## src/rtl/accumulator_pkg.sv

```systemverilog
// rtl/accumulator_pkg.sv - shared bus opcodes and arbiter FSM encodings
package accumulator_pkg;

  localparam int NPROC_DEF = 4;
  localparam int DEPTH_DEF = 64;
  localparam int AW_DEF    = 6;

  localparam logic [1:0] OP_NOP   = 2'b00;
  localparam logic [1:0] OP_FETCH = 2'b01;
  localparam logic [1:0] OP_SEND  = 2'b10;

  typedef enum logic [1:0] {
    ST_IDLE,
    ST_WAIT_OP,
    ST_RESP,
    ST_RELEASE
  } mem_state_e;

endpackage

```

## src/rtl/rr_arbiter.sv

```systemverilog
// rtl/rr_arbiter.sv - combinational round-robin pick starting at rr_ptr_i
module rr_arbiter #(
  parameter int NPROC = 4,
  parameter int PW    = 2
) (
  input  logic [NPROC-1:0] req_i,
  input  logic [PW-1:0]    rr_ptr_i,
  output logic [NPROC-1:0] grant_o,
  output logic [PW-1:0]    idx_o,
  output logic             valid_o
);

  int j;

  always_comb begin
    grant_o = '0;
    idx_o   = '0;
    valid_o = 1'b0;
    j       = 0;
    for (int i = 0; i < NPROC; i++) begin
      j = int'(rr_ptr_i) + i;
      if (j >= NPROC) j = j - NPROC;
      if (!valid_o && req_i[j]) begin
        valid_o    = 1'b1;
        grant_o[j] = 1'b1;
        idx_o      = PW'(j);
      end
    end
  end

endmodule

```

## src/rtl/accumulator_memory.sv

```systemverilog
// rtl/accumulator_memory.sv - operand FIFO and round-robin bus owner for the accumulator processors
module accumulator_memory
  import accumulator_pkg::*;
#(
  parameter int NPROC = NPROC_DEF,
  parameter int DEPTH = DEPTH_DEF,
  parameter int AW    = AW_DEF
) (
  input  logic             clk,
  input  logic             reset,
  input  logic [NPROC-1:0] req,
  output logic [NPROC-1:0] grant,
  input  logic [1:0]       op,
  output logic [31:0]      read,
  input  logic [31:0]      write,
  output logic             signal,
  input  logic             load_valid,
  input  logic [31:0]      load_data,
  output logic [AW:0]      count,
  output logic             done,
  output logic             overflow
);

  localparam int PW = (NPROC > 1) ? $clog2(NPROC) : 1;
  localparam logic [AW:0]   FULL_CNT = (AW+1)'(DEPTH);
  localparam logic [AW:0]   ONE_CNT  = (AW+1)'(1);
  localparam logic [AW+1:0] IF_ONE   = (AW+2)'(1);
  localparam logic [AW+1:0] IF_TWO   = (AW+2)'(2);

  mem_state_e       state_q, state_d;
  logic [NPROC-1:0] grant_q, grant_d;
  logic [PW-1:0]    rr_ptr_q, rr_ptr_d, owner_q, owner_d;
  logic [AW-1:0]    head_q, head_d, tail_q, tail_d;
  logic [AW:0]      count_q, count_d;
  logic [AW+1:0]    in_flight_q, in_flight_d;
  logic [31:0]      read_q, read_d;
  logic             signal_q, signal_d;
  logic             overflow_q, overflow_d;
  logic             done_q;

  logic             push, pop, full, mem_we;
  logic [31:0]      push_data;
  logic [31:0]      mem_q [DEPTH];

  logic [NPROC-1:0] arb_grant;
  logic [PW-1:0]    arb_idx;
  logic             arb_valid;

  rr_arbiter #(.NPROC(NPROC), .PW(PW)) u_arb (
    .req_i    (req),
    .rr_ptr_i (rr_ptr_q),
    .grant_o  (arb_grant),
    .idx_o    (arb_idx),
    .valid_o  (arb_valid)
  );

  assign full   = (count_q == FULL_CNT);
  assign mem_we = push && !full;

  always_comb begin
    state_d     = state_q;
    grant_d     = grant_q;
    rr_ptr_d    = rr_ptr_q;
    owner_d     = owner_q;
    head_d      = head_q;
    tail_d      = tail_q;
    count_d     = count_q;
    in_flight_d = in_flight_q;
    read_d      = read_q;
    signal_d    = signal_q;
    overflow_d  = overflow_q;
    push        = 1'b0;
    pop         = 1'b0;
    push_data   = write;

    case (state_q)
      ST_IDLE: begin
        if (load_valid && grant_q == '0) begin
          push      = 1'b1;
          push_data = load_data;
        end else if (arb_valid) begin
          grant_d = arb_grant;
          owner_d = arb_idx;
          state_d = ST_WAIT_OP;
        end
      end
      ST_WAIT_OP: begin
        if (!req[owner_q]) begin
          grant_d = '0;
          state_d = ST_IDLE;
        end else begin
          // x/z opcodes match no item and fall through as NOP
          case (op)
            OP_FETCH: begin
              if (count_q != '0) begin
                read_d      = mem_q[head_q];
                signal_d    = 1'b1;
                pop         = 1'b1;
                in_flight_d = in_flight_q + IF_ONE;
                state_d     = ST_RESP;
              end
            end
            OP_SEND: begin
              push        = 1'b1;
              signal_d    = 1'b1;
              in_flight_d = (in_flight_q >= IF_TWO) ? in_flight_q - IF_TWO : '0;
              state_d     = ST_RESP;
            end
            default: ;
          endcase
        end
      end
      ST_RESP: begin
        signal_d = 1'b0;
        grant_d  = '0;
        rr_ptr_d = (owner_q == PW'(NPROC-1)) ? '0 : owner_q + PW'(1);
        state_d  = ST_RELEASE;
      end
      ST_RELEASE: begin
        if (!req[owner_q]) state_d = ST_IDLE;
      end
      default: state_d = ST_IDLE;
    endcase

    // a push into a full FIFO is dropped but still completes on the bus
    if (push) begin
      if (full) begin
        overflow_d = 1'b1;
      end else begin
        tail_d  = tail_q + AW'(1);
        count_d = count_q + ONE_CNT;
      end
    end
    if (pop) begin
      head_d  = head_q + AW'(1);
      count_d = count_q - ONE_CNT;
    end
  end

  always_ff @(posedge clk or negedge reset) begin
    if (!reset) begin
      state_q     <= ST_IDLE;
      grant_q     <= '0;
      rr_ptr_q    <= '0;
      owner_q     <= '0;
      head_q      <= '0;
      tail_q      <= '0;
      count_q     <= '0;
      in_flight_q <= '0;
      read_q      <= '0;
      signal_q    <= 1'b0;
      overflow_q  <= 1'b0;
      done_q      <= 1'b0;
    end else begin
      state_q     <= state_d;
      grant_q     <= grant_d;
      rr_ptr_q    <= rr_ptr_d;
      owner_q     <= owner_d;
      head_q      <= head_d;
      tail_q      <= tail_d;
      count_q     <= count_d;
      in_flight_q <= in_flight_d;
      read_q      <= read_d;
      signal_q    <= signal_d;
      overflow_q  <= overflow_d;
      done_q      <= (count_d == ONE_CNT) && (in_flight_d == '0);
    end
  end

  always_ff @(posedge clk) begin
    if (mem_we) mem_q[tail_q] <= push_data;
  end

  assign grant    = grant_q;
  assign read     = read_q;
  assign signal   = signal_q;
  assign count    = count_q;
  assign done     = done_q;
  assign overflow = overflow_q;

endmodule

```

## config.mk

```make
export PLATFORM = ihp-sg13g2
export DESIGN_NAME = accumulator_memory
export DESIGN_NICKNAME = d
export VERILOG_FILES = /design/src/rtl/accumulator_pkg.sv /design/src/rtl/rr_arbiter.sv /design/src/rtl/accumulator_memory.sv
export SDC_FILE = /design/constraint.sdc
export NUM_CORES = 2
export LEC_CHECK = 0
export BUFFER_PORTS_ARGS = -buffer_cell sg13g2_buf_2
export CORE_ASPECT_RATIO = 1.1
export CORE_MARGIN = 35
export CORE_UTILIZATION = 48
export CTS_CLUSTER_DIAMETER = 40
export CTS_CLUSTER_SIZE = 5
export DETAILED_ROUTE_END_ITERATION = 6
export PLACE_DENSITY = 0.66
export SETUP_SLACK_MARGIN = 0.3
export SKIP_LAST_GASP = 1
export SLEW_MARGIN = 20
export SYNTH_ARGS = -nofsm -noshare
export SYNTH_HDL_FRONTEND = slang
export SYNTH_SLANG_ARGS = --single-unit
```

## constraint.sdc

```tcl
create_clock -name clk -period 3.74 [get_ports clk]
set_clock_uncertainty 0.2 [all_clocks]
set_input_delay 0.561 -clock clk [delete_from_list [all_inputs] [get_ports clk]]
set_output_delay 0.561 -clock clk [all_outputs]
set_load 0.01 [all_outputs]
```

## ihp-sg13g2_excerpts/config.mk

```make
# Excerpt of ihp-sg13g2/config.mk
# A value set with ?= is a default, which the design's own settings replace.
export DONT_USE_CELLS += \
sg13g2_lgcp_1 \
sg13g2_sighold \
sg13g2_slgcp_1 \
sg13g2_dfrbp_2
export IO_PLACER_V ?= Metal2
export IO_PLACER_H ?= Metal3
export MIN_ROUTING_LAYER    ?= Metal2
export MAX_ROUTING_LAYER    ?= Metal5
```

## ihp-sg13g2_excerpts/tech.lef

```lef
# Excerpt of ihp-sg13g2/lef/sg13g2_tech.lef
LAYER Metal2
  TYPE ROUTING ;
  DIRECTION VERTICAL ;
  PITCH 0.48 ;
  WIDTH 0.20 ;
END Metal2
LAYER Metal3
  TYPE ROUTING ;
  DIRECTION HORIZONTAL ;
  PITCH 0.42 ;
  WIDTH 0.20 ;
END Metal3
LAYER Metal4
  TYPE ROUTING ;
  DIRECTION VERTICAL ;
  PITCH 0.48 ;
  WIDTH 0.20 ;
END Metal4
LAYER Metal5
  TYPE ROUTING ;
  DIRECTION HORIZONTAL ;
  PITCH 0.42 ;
  WIDTH 0.20 ;
END Metal5
# Excerpt of ihp-sg13g2/lef/sg13g2_stdcell.lef
SITE CoreSite
  CLASS CORE ;
  SIZE 0.48 BY 3.78 ;
END CoreSite
```

## ihp-sg13g2_excerpts/setRC.tcl

```tcl
# Excerpt of ihp-sg13g2/setRC.tcl
# Resistance in kohm and capacitance in pF, per um of wire. Final timing uses extracted values instead.
set_layer_rc -layer Metal2 -resistance 2.53519E-03 -capacitance 1.69121E-04
set_layer_rc -layer Metal3 -resistance 1.54329E-03 -capacitance 1.82832E-04
set_layer_rc -layer Metal4 -resistance 6.31424E-04 -capacitance 1.66454E-04
set_layer_rc -layer Metal5 -resistance 6.84051E-04 -capacitance 8.57431E-05
set_wire_rc -signal -resistance 2.07259E-03 -capacitance 1.73072E-04
set_wire_rc -clock -resistance 2.48603E-03 -capacitance 1.44812E-04
```

## ihp-sg13g2_excerpts/cells.lib

```liberty
/* Excerpt of the cell library that the flow read, with its values unchanged. Cells: for some kinds
   of gate, the type with the most total area after synthesis. It also covers part of the worst
   setup path after synthesis. Delay tables are given for some arcs of that path, cut to the rows
   and columns near its slews and loads. Where several tables fit an arc's edges, the slowest sets
   its delay; tables that set no delay on this path are left out. Further tables are examples, with
   their first few index points only. Everything else is left out. */
/* ihp-sg13g2/lib/sg13g2_stdcell_typ_1p20V_25C.lib */
library (sg13g2_stdcell_typ_1p20V_25C) {
  delay_model : table_lookup;
  capacitive_load_unit (1,pf);
  leakage_power_unit : "1pW";
  time_unit : "1ns";
  voltage_unit : "1V";
  input_threshold_pct_fall : 50;
  input_threshold_pct_rise : 50;
  nom_temperature : 25;
  nom_voltage : 1.2;
  output_threshold_pct_fall : 50;
  output_threshold_pct_rise : 50;
  slew_lower_threshold_pct_fall : 20;
  slew_lower_threshold_pct_rise : 20;
  slew_upper_threshold_pct_fall : 80;
  slew_upper_threshold_pct_rise : 80;
  operating_conditions (sg13g2_stdcell_typ_1p20V_25C) {
    process : 1;
    temperature : 25;
    voltage : 1.2;
  }
  lu_table_template (TIMING_DELAY_7x7ds1) {
    variable_1 : input_net_transition;
    variable_2 : total_output_net_capacitance;
  }
  power_lut_template (passive_POWER_7x1ds1) {
    variable_1 : input_transition_time;
  }
  cell (sg13g2_a221oi_1) {
    area : 14.5152;
    pin (Y) {
      direction : "output";
      function : "!((A1*A2)+(B1*B2)+C1)";
      max_capacitance : 0.3;
      timing () {
        related_pin : "A1";
        timing_sense : negative_unate;
        timing_type : combinational;
        when : "(A2 * B1 * !B2 * !C1)";
        cell_rise (TIMING_DELAY_7x7ds1) {
          index_1 ("0.0186, 0.0966");
          index_2 ("0.001, 0.0234");
          values ( \
            "0.10679, 0.30735", \
            "0.135137, 0.3378" \
          );
        }
      }
    }
    pin (A1) {
      direction : "input";
      capacitance : 0.00296655;
    }
    pin (A2) {
      direction : "input";
      capacitance : 0.00300247;
    }
    pin (B1) {
      direction : "input";
      capacitance : 0.00292453;
    }
    pin (B2) {
      direction : "input";
      capacitance : 0.00302059;
    }
    pin (C1) {
      direction : "input";
      capacitance : 0.0028559;
    }
  }
  cell (sg13g2_and3_2) {
    area : 12.7008;
    pin (X) {
      direction : "output";
      function : "(A*B*C)";
      max_capacitance : 0.6;
      timing () {
        related_pin : "B";
        timing_sense : positive_unate;
        timing_type : combinational;
        cell_rise (TIMING_DELAY_7x7ds1) {
          index_1 ("0.0186, 0.0966");
          index_2 ("0.001, 0.0468");
          values ( \
            "0.121094, 0.210044", \
            "0.153584, 0.242931" \
          );
        }
      }
    }
    pin (A) {
      direction : "input";
      capacitance : 0.00255446;
    }
    pin (B) {
      direction : "input";
      capacitance : 0.00252396;
    }
    pin (C) {
      direction : "input";
      capacitance : 0.00252784;
    }
  }
  cell (sg13g2_buf_16) {
    area : 45.36;
    pin (X) {
      direction : "output";
      function : "A";
      max_capacitance : 4.8;
      timing () {
        related_pin : "A";
        timing_sense : positive_unate;
        timing_type : combinational;
        cell_rise (TIMING_DELAY_7x7ds1) {
          index_1 ("0.0186, 0.0966");
          index_2 ("0.001, 0.3744");
          values ( \
            "0.0559696, 0.129942", \
            "0.09361, 0.168776" \
          );
        }
      }
    }
    pin (A) {
      direction : "input";
      capacitance : 0.0170499;
    }
  }
  cell (sg13g2_dfrbpq_1) {
    area : 48.9888;
    cell_leakage_power : 510.516;
    pin (Q) {
      direction : "output";
      function : "IQ";
      max_capacitance : 0.3;
    }
    pin (CLK) {
      direction : "input";
      capacitance : 0.00276968;
      internal_power () {
        rise_power (passive_POWER_7x1ds1) {
          index_1 ("0.0186, 0.0966");
          values ( \
            "0.0110468, 0.0106605" \
          );
        }
      }
    }
    pin (D) {
      direction : "input";
      capacitance : 0.00141962;
    }
    pin (RESET_B) {
      direction : "input";
      capacitance : 0.00508666;
    }
    ff (IQ,IQN) {
      clear : "RESET_B'";
      clocked_on : "CLK";
      next_state : "D";
    }
  }
  cell (sg13g2_mux4_1) {
    area : 38.1024;
    cell_leakage_power : 464.975;
    pin (X) {
      direction : "output";
      function : "(A0*(!S0*!S1))+(A1*(S0*!S1))+(A2*(!S0*S1))+(A3*(S0*S1))";
      max_capacitance : 0.3;
    }
    pin (A0) {
      direction : "input";
      capacitance : 0.0027824;
    }
    pin (A1) {
      direction : "input";
      capacitance : 0.00275974;
    }
    pin (A2) {
      direction : "input";
      capacitance : 0.00278105;
    }
    pin (A3) {
      direction : "input";
      capacitance : 0.00284281;
    }
    pin (S0) {
      direction : "input";
      capacitance : 0.00824878;
    }
    pin (S1) {
      direction : "input";
      capacitance : 0.00501805;
    }
  }
  cell (sg13g2_nand2_2) {
    area : 10.8864;
    pin (Y) {
      direction : "output";
      function : "!(A*B)";
      max_capacitance : 0.6;
      timing () {
        related_pin : "B";
        timing_sense : negative_unate;
        timing_type : combinational;
        cell_fall (TIMING_DELAY_7x7ds1) {
          index_1 ("0.0186, 0.0966, 0.174");
          index_2 ("0.001, 0.0468");
          values ( \
            "0.0335398, 0.133185", \
            "0.0573555, 0.170153", \
            "0.0707263, 0.201703" \
          );
        }
      }
    }
    pin (A) {
      direction : "input";
      capacitance : 0.00559162;
    }
    pin (B) {
      direction : "input";
      capacitance : 0.00571313;
    }
  }
  cell (sg13g2_o21ai_1) {
    area : 9.072;
    cell_leakage_power : 126.64;
    pin (Y) {
      direction : "output";
      function : "!((A1+A2)*B1)";
      max_capacitance : 0.3;
    }
    pin (A1) {
      direction : "input";
      capacitance : 0.00337155;
    }
    pin (A2) {
      direction : "input";
      capacitance : 0.0033406;
    }
    pin (B1) {
      direction : "input";
      capacitance : 0.00320963;
    }
  }
}
```

# == Yosys cells after proc, flatten, opt, wreduce, memory -nomap -nowiden ==
# Memories as Yosys holds them, arrays and structs flattened. A register that Yosys moved wholly into a read port is not among the register bits.
# Index checks and enable logic that the tools add are counted.
# totals
memories,1
out_inout_bits,46
regBits,40
ramBits,2048
elab_cells,164
# mem_list
memory,words,width,rd,rd_clocked_by_memory_dff,wr,line_no,rtl
mem_q,64,32,1,1,1,accumulator_memory.sv:43,logic [31:0] mem_q [DEPTH];
# op_classes
bitwise,5
add_sub_neg,14
n_eq_ne,17
reduce_logical,28
magnitude_cmp,14
muxes,74
# op_table
op,count
$mux 32,6
$ge 32x1->1 const B,4
$lt 32x4->1 const B,4
$ge 32x4->1 const B,3
$sub 32x4->32 const B,3
$mux 8,4
$mux 1,28
$mux 4,7
$mux 7,3
$mux 2,10
$pmux 8 s2,1
$add 6x1->6 const B,2
$or 4x4->4,3
$pmux 4 s3,1
$reduce_and 4->1,3
$bmux 1 s2,5
$logic_and 1x1->1,10
$ne 2x2->1 const B,5
$add 8x1->8 const B,1
$demux 1 s2,4
$eq 2x2->1 const B,4
$ge 8x2->1 const B,1
$logic_not 8->1,1
$pmux 2 s4,1
28 further kinds,38

# == Depth between registers and ports, before layout ==
# logic_depth
word_depth,18
depth_mapped,15
depth_no_buf,7

# == By module ==
# Synthesis repeated with hierarchy kept, for this count alone.
# unflattened
hier_cells,8340
hier_area_um2,178958.4
# modules_own_cells
module,instances,area_each_um2,cells_each
accumulator_memory,1,178646.3,8308
rr_arbiter,1,312.1,32

# == Worst setup path before layout ==
# No wires, ideal clock.
# synth_path
path_type,in2reg
startpoint,input req[2]
endpoint,memory mem_q[31][31]
path_buffers,7
setup_time_ps,128
t_arrival_ps,1915
setup_slack_ps,1497
stages,13
path_cell_list,buf_8 -> mux4_1 -> buf_8 -> nand3_1 -> a221oi_1 -> buf_8 -> buf_16 -> and3_2 -> buf_8 -> nand2_2 -> buf_8 -> buf_16 -> o21ai_1
# synth_via
elab_chain_cells,7
# synth_lines
element,line_no,rtl
start: declaration,accumulator_memory.sv:11,"input logic [NPROC-1:0] req,"
$bmux 1 s2,accumulator_memory.sv:88,if (!req[owner_q]) begin
$mux 1 (implied by the code),accumulator_memory.sv:88,
$mux 1,accumulator_memory.sv:88,
$pmux 1 s2,accumulator_memory.sv:76,case (state_q)
$logic_and 1x1->1,accumulator_memory.sv:58,assign mem_we = push && !full;
$mux 1,accumulator_memory.sv:171,if (mem_we) mem_q[tail_q] <= push_data;
$mux 1 (implied by the code),accumulator_memory.sv:171,
end: declaration,accumulator_memory.sv:43,
# Every way passes these cells. The select of a mux whose other input is x is not followed.

# == Worst setup path in the final report ==
# layout_path
startpoint,input req[2]
endpoint,memory mem_q[12][26]
# Same word-level chain as after synthesis.

# == Cells and area after synthesis, for the excerpt's cell types ==
# synth_cell_usage
cell,count,total_area_um2
dfrbpq_1,2120,103856.3
mux4_1,637,24271.2
o21ai_1,2116,19196.4
buf_16,132,5987.5
nand2_2,61,664.1
a221oi_1,12,174.2
and3_2,5,63.5
types not in the excerpt (30),3259,30830.9
total,8342,185044.0

# == Cell delays on the worst setup path before layout ==
# No wires, ideal clock.
# synth_path_start
path_type,in2reg
port_arrival_ns,0.5610
# synth_path_arcs
cell,pins,edge_in_out,input_transition_ns,load_pF,cell_delay_ns
buf_8,A -> X,rise -> rise,0.0000,0.0229,0.0554
mux4_1,A2 -> X,rise -> rise,0.0240,0.0087,0.1726
buf_8,A -> X,rise -> rise,0.0570,0.0202,0.0821
nand3_1,B -> Y,rise -> fall,0.0254,0.0060,0.0862
a221oi_1,A1 -> Y,fall -> rise,0.0806,0.0087,0.1989
buf_8,A -> X,rise -> rise,0.1782,0.0301,0.1311
buf_16,A -> X,rise -> rise,0.0357,0.0306,0.0701
and3_2,B -> X,rise -> rise,0.0224,0.0087,0.1376
buf_8,A -> X,rise -> rise,0.0452,0.0476,0.0871
nand2_2,B -> Y,rise -> fall,0.0380,0.0084,0.0561
buf_8,A -> X,fall -> fall,0.0461,0.1120,0.1155
buf_16,A -> X,fall -> fall,0.0573,0.0450,0.0894
o21ai_1,A1 -> Y,fall -> rise,0.0256,0.0014,0.0723
# synth_capture
t_arrival_ns,1.9154
required_ns,3.4121
setup_slack_ns,1.4967

==> results by stage <==
Status:
- The flow ran to the end, but the final reports show violations.
- The final reports fail on max-fanout violations.

Route:
- In the routed design, unresolved DRC markers number 0.
- In the routed layout, each cell is associated on average with a via count of 6.12.
- For this block, the initial DRC count from the detailed router was about 4000.
- Dividing the detail-routed wire length by the instance count gives ~33 microns.
- The count of antenna-violating nets left after detailed routing is 0.
- The overall via count from detail_route is 72073.
- The count of TritonRoute iterations in the first routing pass is 5.
- The final wirelength is 392 mm.

Timing:
- The summed negative setup slack over all endpoints is 0 ns.
- Setup violations remaining at the end of the flow were counted as 0.
- The actual slew at the worst max-slew pin is 1.07 ns.
- The achievable clock frequency is 325 MHz.
- Across all hold checks on the routed design, the worst slack comes to roughly 0.08 ns.
- After layout, the minimum clock period comes to 3.08 ns.
- The hold violation count in the final report was 0.
- Setup repair after global routing left no endpoint under its margin.
- The normalized max-slew margin is 57.5%.
- The part of the cycle the worst path needs is 82.3%.
- The final-report max-slew violation count is 0.
- The max-fanout violation count is 1.

Worst setup path:
- Of all nets on the critical path, the largest fanout is 8.
- The startpoint identified for the worst register-to-register timing path is grant[2]$_DFFE_PN0P_.
- The critical path is of the in -> reg type.
- At the worst endpoint, the required time is 3.88 ns.
- The category of the worst setup path capture point is a flop.
- The number of cells on the worst reg-to-reg path is 10.
- The arrival time of data at the critical path endpoint is 3.22 ns.
- The destination of the worst register-to-register timing path is mem_q[60][8]$_DFFE_PP_.
- The element type at the critical path start is an input port.
- The setup check on the worst reg-to-reg path leaves a slack of a little under 0.8 ns.

Synth:
- The netlist uses 37 different library cells.
- Sequential cells were found to cover 56.1% of the synthesized design area.
- The count of mapped cells out of synthesis is 8342.
- The most common cell in the synthesized netlist is sg13g2_dfrbpq_1.
- The number of storage elements in the synthesis netlist is 2120.
- The total standard cell area after synthesis is 185000 sq um.
- Of all cell types, the one taking the most synthesized area is sg13g2_dfrbpq_1.
- In the synthesized netlist the dominant register cell turns out to be sg13g2_dfrbpq_1.
- After synthesis, the mean cell area works out to ~22 sq um.
- By area the synthesized netlist is led by sg13g2_dfrbpq_1 (56%), sg13g2_mux4_1 (13%), sg13g2_o21ai_1 (10%).
- For this run, the number of Yosys warnings is 1.
- Of the post-synthesis cell area, the dominant cell type holds 56.1%.
- By count the netlist is led by sg13g2_dfrbpq_1 (2120), sg13g2_o21ai_1 (2116), sg13g2_nand2_1 (2082).

Min path:
- The type of the worst min-delay path is reg -> reg.
- The worst hold path terminates at mem_q[34][4]$_DFFE_PP_.
- The worst hold path passes through 2 cells.
- The startpoint identified for the worst hold timing path is mem_q[34][4]$_DFFE_PP_.

Clock network:
- The clock net sink count is 2120.
- Post-CTS repair changed the size of 0 cells.
- The clock passes through at most 4 buffers.
- The H-tree was split into 7 levels.
- The TritonCTS clock tree is done.
- Counting the buffers created by CTS gives between 600 and 700.
- The clock latency on the worst-skew pair is 0.48 ns.
- The tree is rooted in a sg13g2_buf_16.
- The clock slew at the register clock pins of the worst setup and hold paths is 0.02 ns.

Die:
- The die is 662 microns wide.
- The floorplan step defined a core boundary enclosing 383000 sq um.
- The starting density of the core is 48.4%.
- The tapcell count is 0.
- Measured along the y axis, the die boundary spans 721 microns.
- The area of the die is ~480000 sq um.
- The floorplan has around 170 rows.
- The number of top-level pins is 119.

GRT:
- The number of global-route vias before repair came to 72282.
- The global-route usage over all layers is roughly 10%.
- The initial antenna violation count is 9.
- The first-pass GRT wire length is 574 mm.
- The maximum number of pins on one net before global-route repair is 17.
- The total overflow left after global routing is 0.

Cells and area:
- After the last flow step, the layout net total stands at 11680.
- From synthesis to final layout, the design area changed by 22.0%.
- Once layout is complete, the utilization of the core stands at about three fifths.
- The fraction of layout instances using a drive strength above 1 is around a tenth.
- The repair_antennas step left the layout with diodes totalling 0.

Pwr:
- The power density over the cells is 386 nW/um^2.
- The combinational power share is roughly 19%.
- For this design the static power due to leakage is 11600 nW.
- The share of total power dissipated in sequential elements is roughly 41%.
- Cell internal power was estimated by the tool at 69.1 mW.
- The peak supply drop is roughly 12000 uV.
- The proportion of total power due to net switching is between 20% and 30%.
- The switching power summed over all nets is 18.0 mW.
- The fraction of power consumed by the clock network is 40.6%.

Run:
- The max capacitance violation total is 0.

Placed design:
- The weighted congestion reported at the end of routability-driven placement is between 0.5 and 0.6.
- The half-perimeter wire length of the detailed placement result is 295 mm.
- In this run the tool buffered the top-level ports with 118 buffer cells.
==> cells by family (layout without fill, tap and decap cells) <==
group,Yosys count,count (layout),synth area share (%)
flops,2120,2120,56.1
simple gates,2309,2309,9.39
compound gates,2222,2222,11.0
buf+inv,972,2361,9.64
mux,700,700,13.7
xor+xnor,18,18,0.141
other cells,1,2048,0.00392
==> layout make-up <==
type                            count  area (sq um)
Sequential cell                  2120        104000
Multi-Input combinational cell   5249         63300
Clock buffer                      672         30200
Timing Repair Buffer             1521         12600
Clock inverter                    116           709
Tie cell                         2048         14900
Inverter                           52           283
Fill cell                       18431        157000
==> metal layers <==
| metal | GRT usage [%] | routed length [microns] | vias up |
|---|---|---|---|
| Metal5 | 0 | 199 | - |
| Metal2 | 24.7 | 205000 | 33995 |
| Metal3 | 16.5 | 172000 | 1719 |
| Metal4 | 0.352 | 14900 | 24 |
| Metal1 | - | - | 36335 |
==> how the worst max path moves through the flow <==
stage / startpoint / end / slack, ns / cells after the start
5_1_grt: grant[2]$_DFFE_PN0P_ / mem_q[60][8]$_DFFE_PP_ / 0.44 / 10
3_5_place_dp: req[2] / mem_q[12][26]$_DFFE_PP_ / 0.56 / 11
3_3_place_gp: req[2] / mem_q[12][26]$_DFFE_PP_ / 0.61 / 12
4_1_cts: grant[2]$_DFFE_PN0P_ / mem_q[60][8]$_DFFE_PP_ / 0.64 / 10
2_1_floorplan: req[2] / mem_q[31][31]$_DFFE_PP_ / 1.50 / 13
6_report: req[2] / mem_q[12][26]$_DFFE_PP_ / 0.66 / 12
==> power groups by stage <==
stage          sequential, mW  combinational, mW  clock [mW]
6_report                 35.6               16.1        35.4
5_1_grt                  35.8               17.1        36.4
4_1_cts                  35.6               16.1        35.4
3_5_place_dp             35.8               16.0           0
3_3_place_gp             35.7               15.9           0
2_1_floorplan            35.3               12.4           0
==> placed cells by master, fill, tap and decap left out, types with 14 or more instances in the layout <==
cell	n
sg13g2_inv_2	43
sg13g2_o21ai_1	2116
sg13g2_inv_1	125
sg13g2_nand3_1	21
sg13g2_tiehi	2048
sg13g2_a21oi_1	57
sg13g2_buf_4	66
sg13g2_nand2_2	61
sg13g2_nor2_1	29
sg13g2_nand2b_1	14
sg13g2_a22oi_1	32
sg13g2_buf_2	296
sg13g2_nor3_1	15
sg13g2_and2_1	42
sg13g2_nand2_1	2082
sg13g2_buf_8	48
sg13g2_dfrbpq_1	2120
sg13g2_mux2_1	63
sg13g2_buf_16	657
sg13g2_mux4_1	637
sg13g2_buf_1	1124
==> critical path, cell delays in order <==
cell and delay, ns:
sg13g2_dlygate4sd3_1 0.35, sg13g2_buf_2 0.11, sg13g2_mux4_1 0.28, sg13g2_nand3_1 0.14, sg13g2_a221oi_1 0.17, sg13g2_buf_1 0.28
sg13g2_buf_1 0.27, sg13g2_and3_2 0.29, sg13g2_nand2_2 0.30, sg13g2_buf_4 0.20, sg13g2_buf_2 0.14, sg13g2_o21ai_1 0.12
==> registers in the layout (all words and copies together), names as in the netlist <==
name,cells
mem_q,2048
read,32
in_flight_q,8
count,7
head_q,6
tail_q,6
grant,4
owner_q,2
rr_ptr_q,2
state_q,2
done,1
overflow,1
signal,1
==> through the flow <==
| stage | std cells | instance area, sq um | setup WS, ns | power, mW |
|---|---|---|---|---|
| finish | 11778 | 226000 | 0.662 | 87.2 |
| global route | 11778 | 226000 | 0.435 | 89.3 |
| CTS | 11778 | 226000 | 0.640 | 87.1 |
| detailed placement | 10988 | 195000 | 0.557 | 51.8 |
| global placement | 10988 | 195000 | 0.614 | 51.6 |
| floorplan | 10389 | 200000 | 1.50 | 47.7 |
==> what timing repair did <==
action / CTS / global route
endpoints found under the hold margin: 3 / 0
setup buffers: 0 / 0
hold buffers: 2 / 0
(Power assumes the default switching activity.)
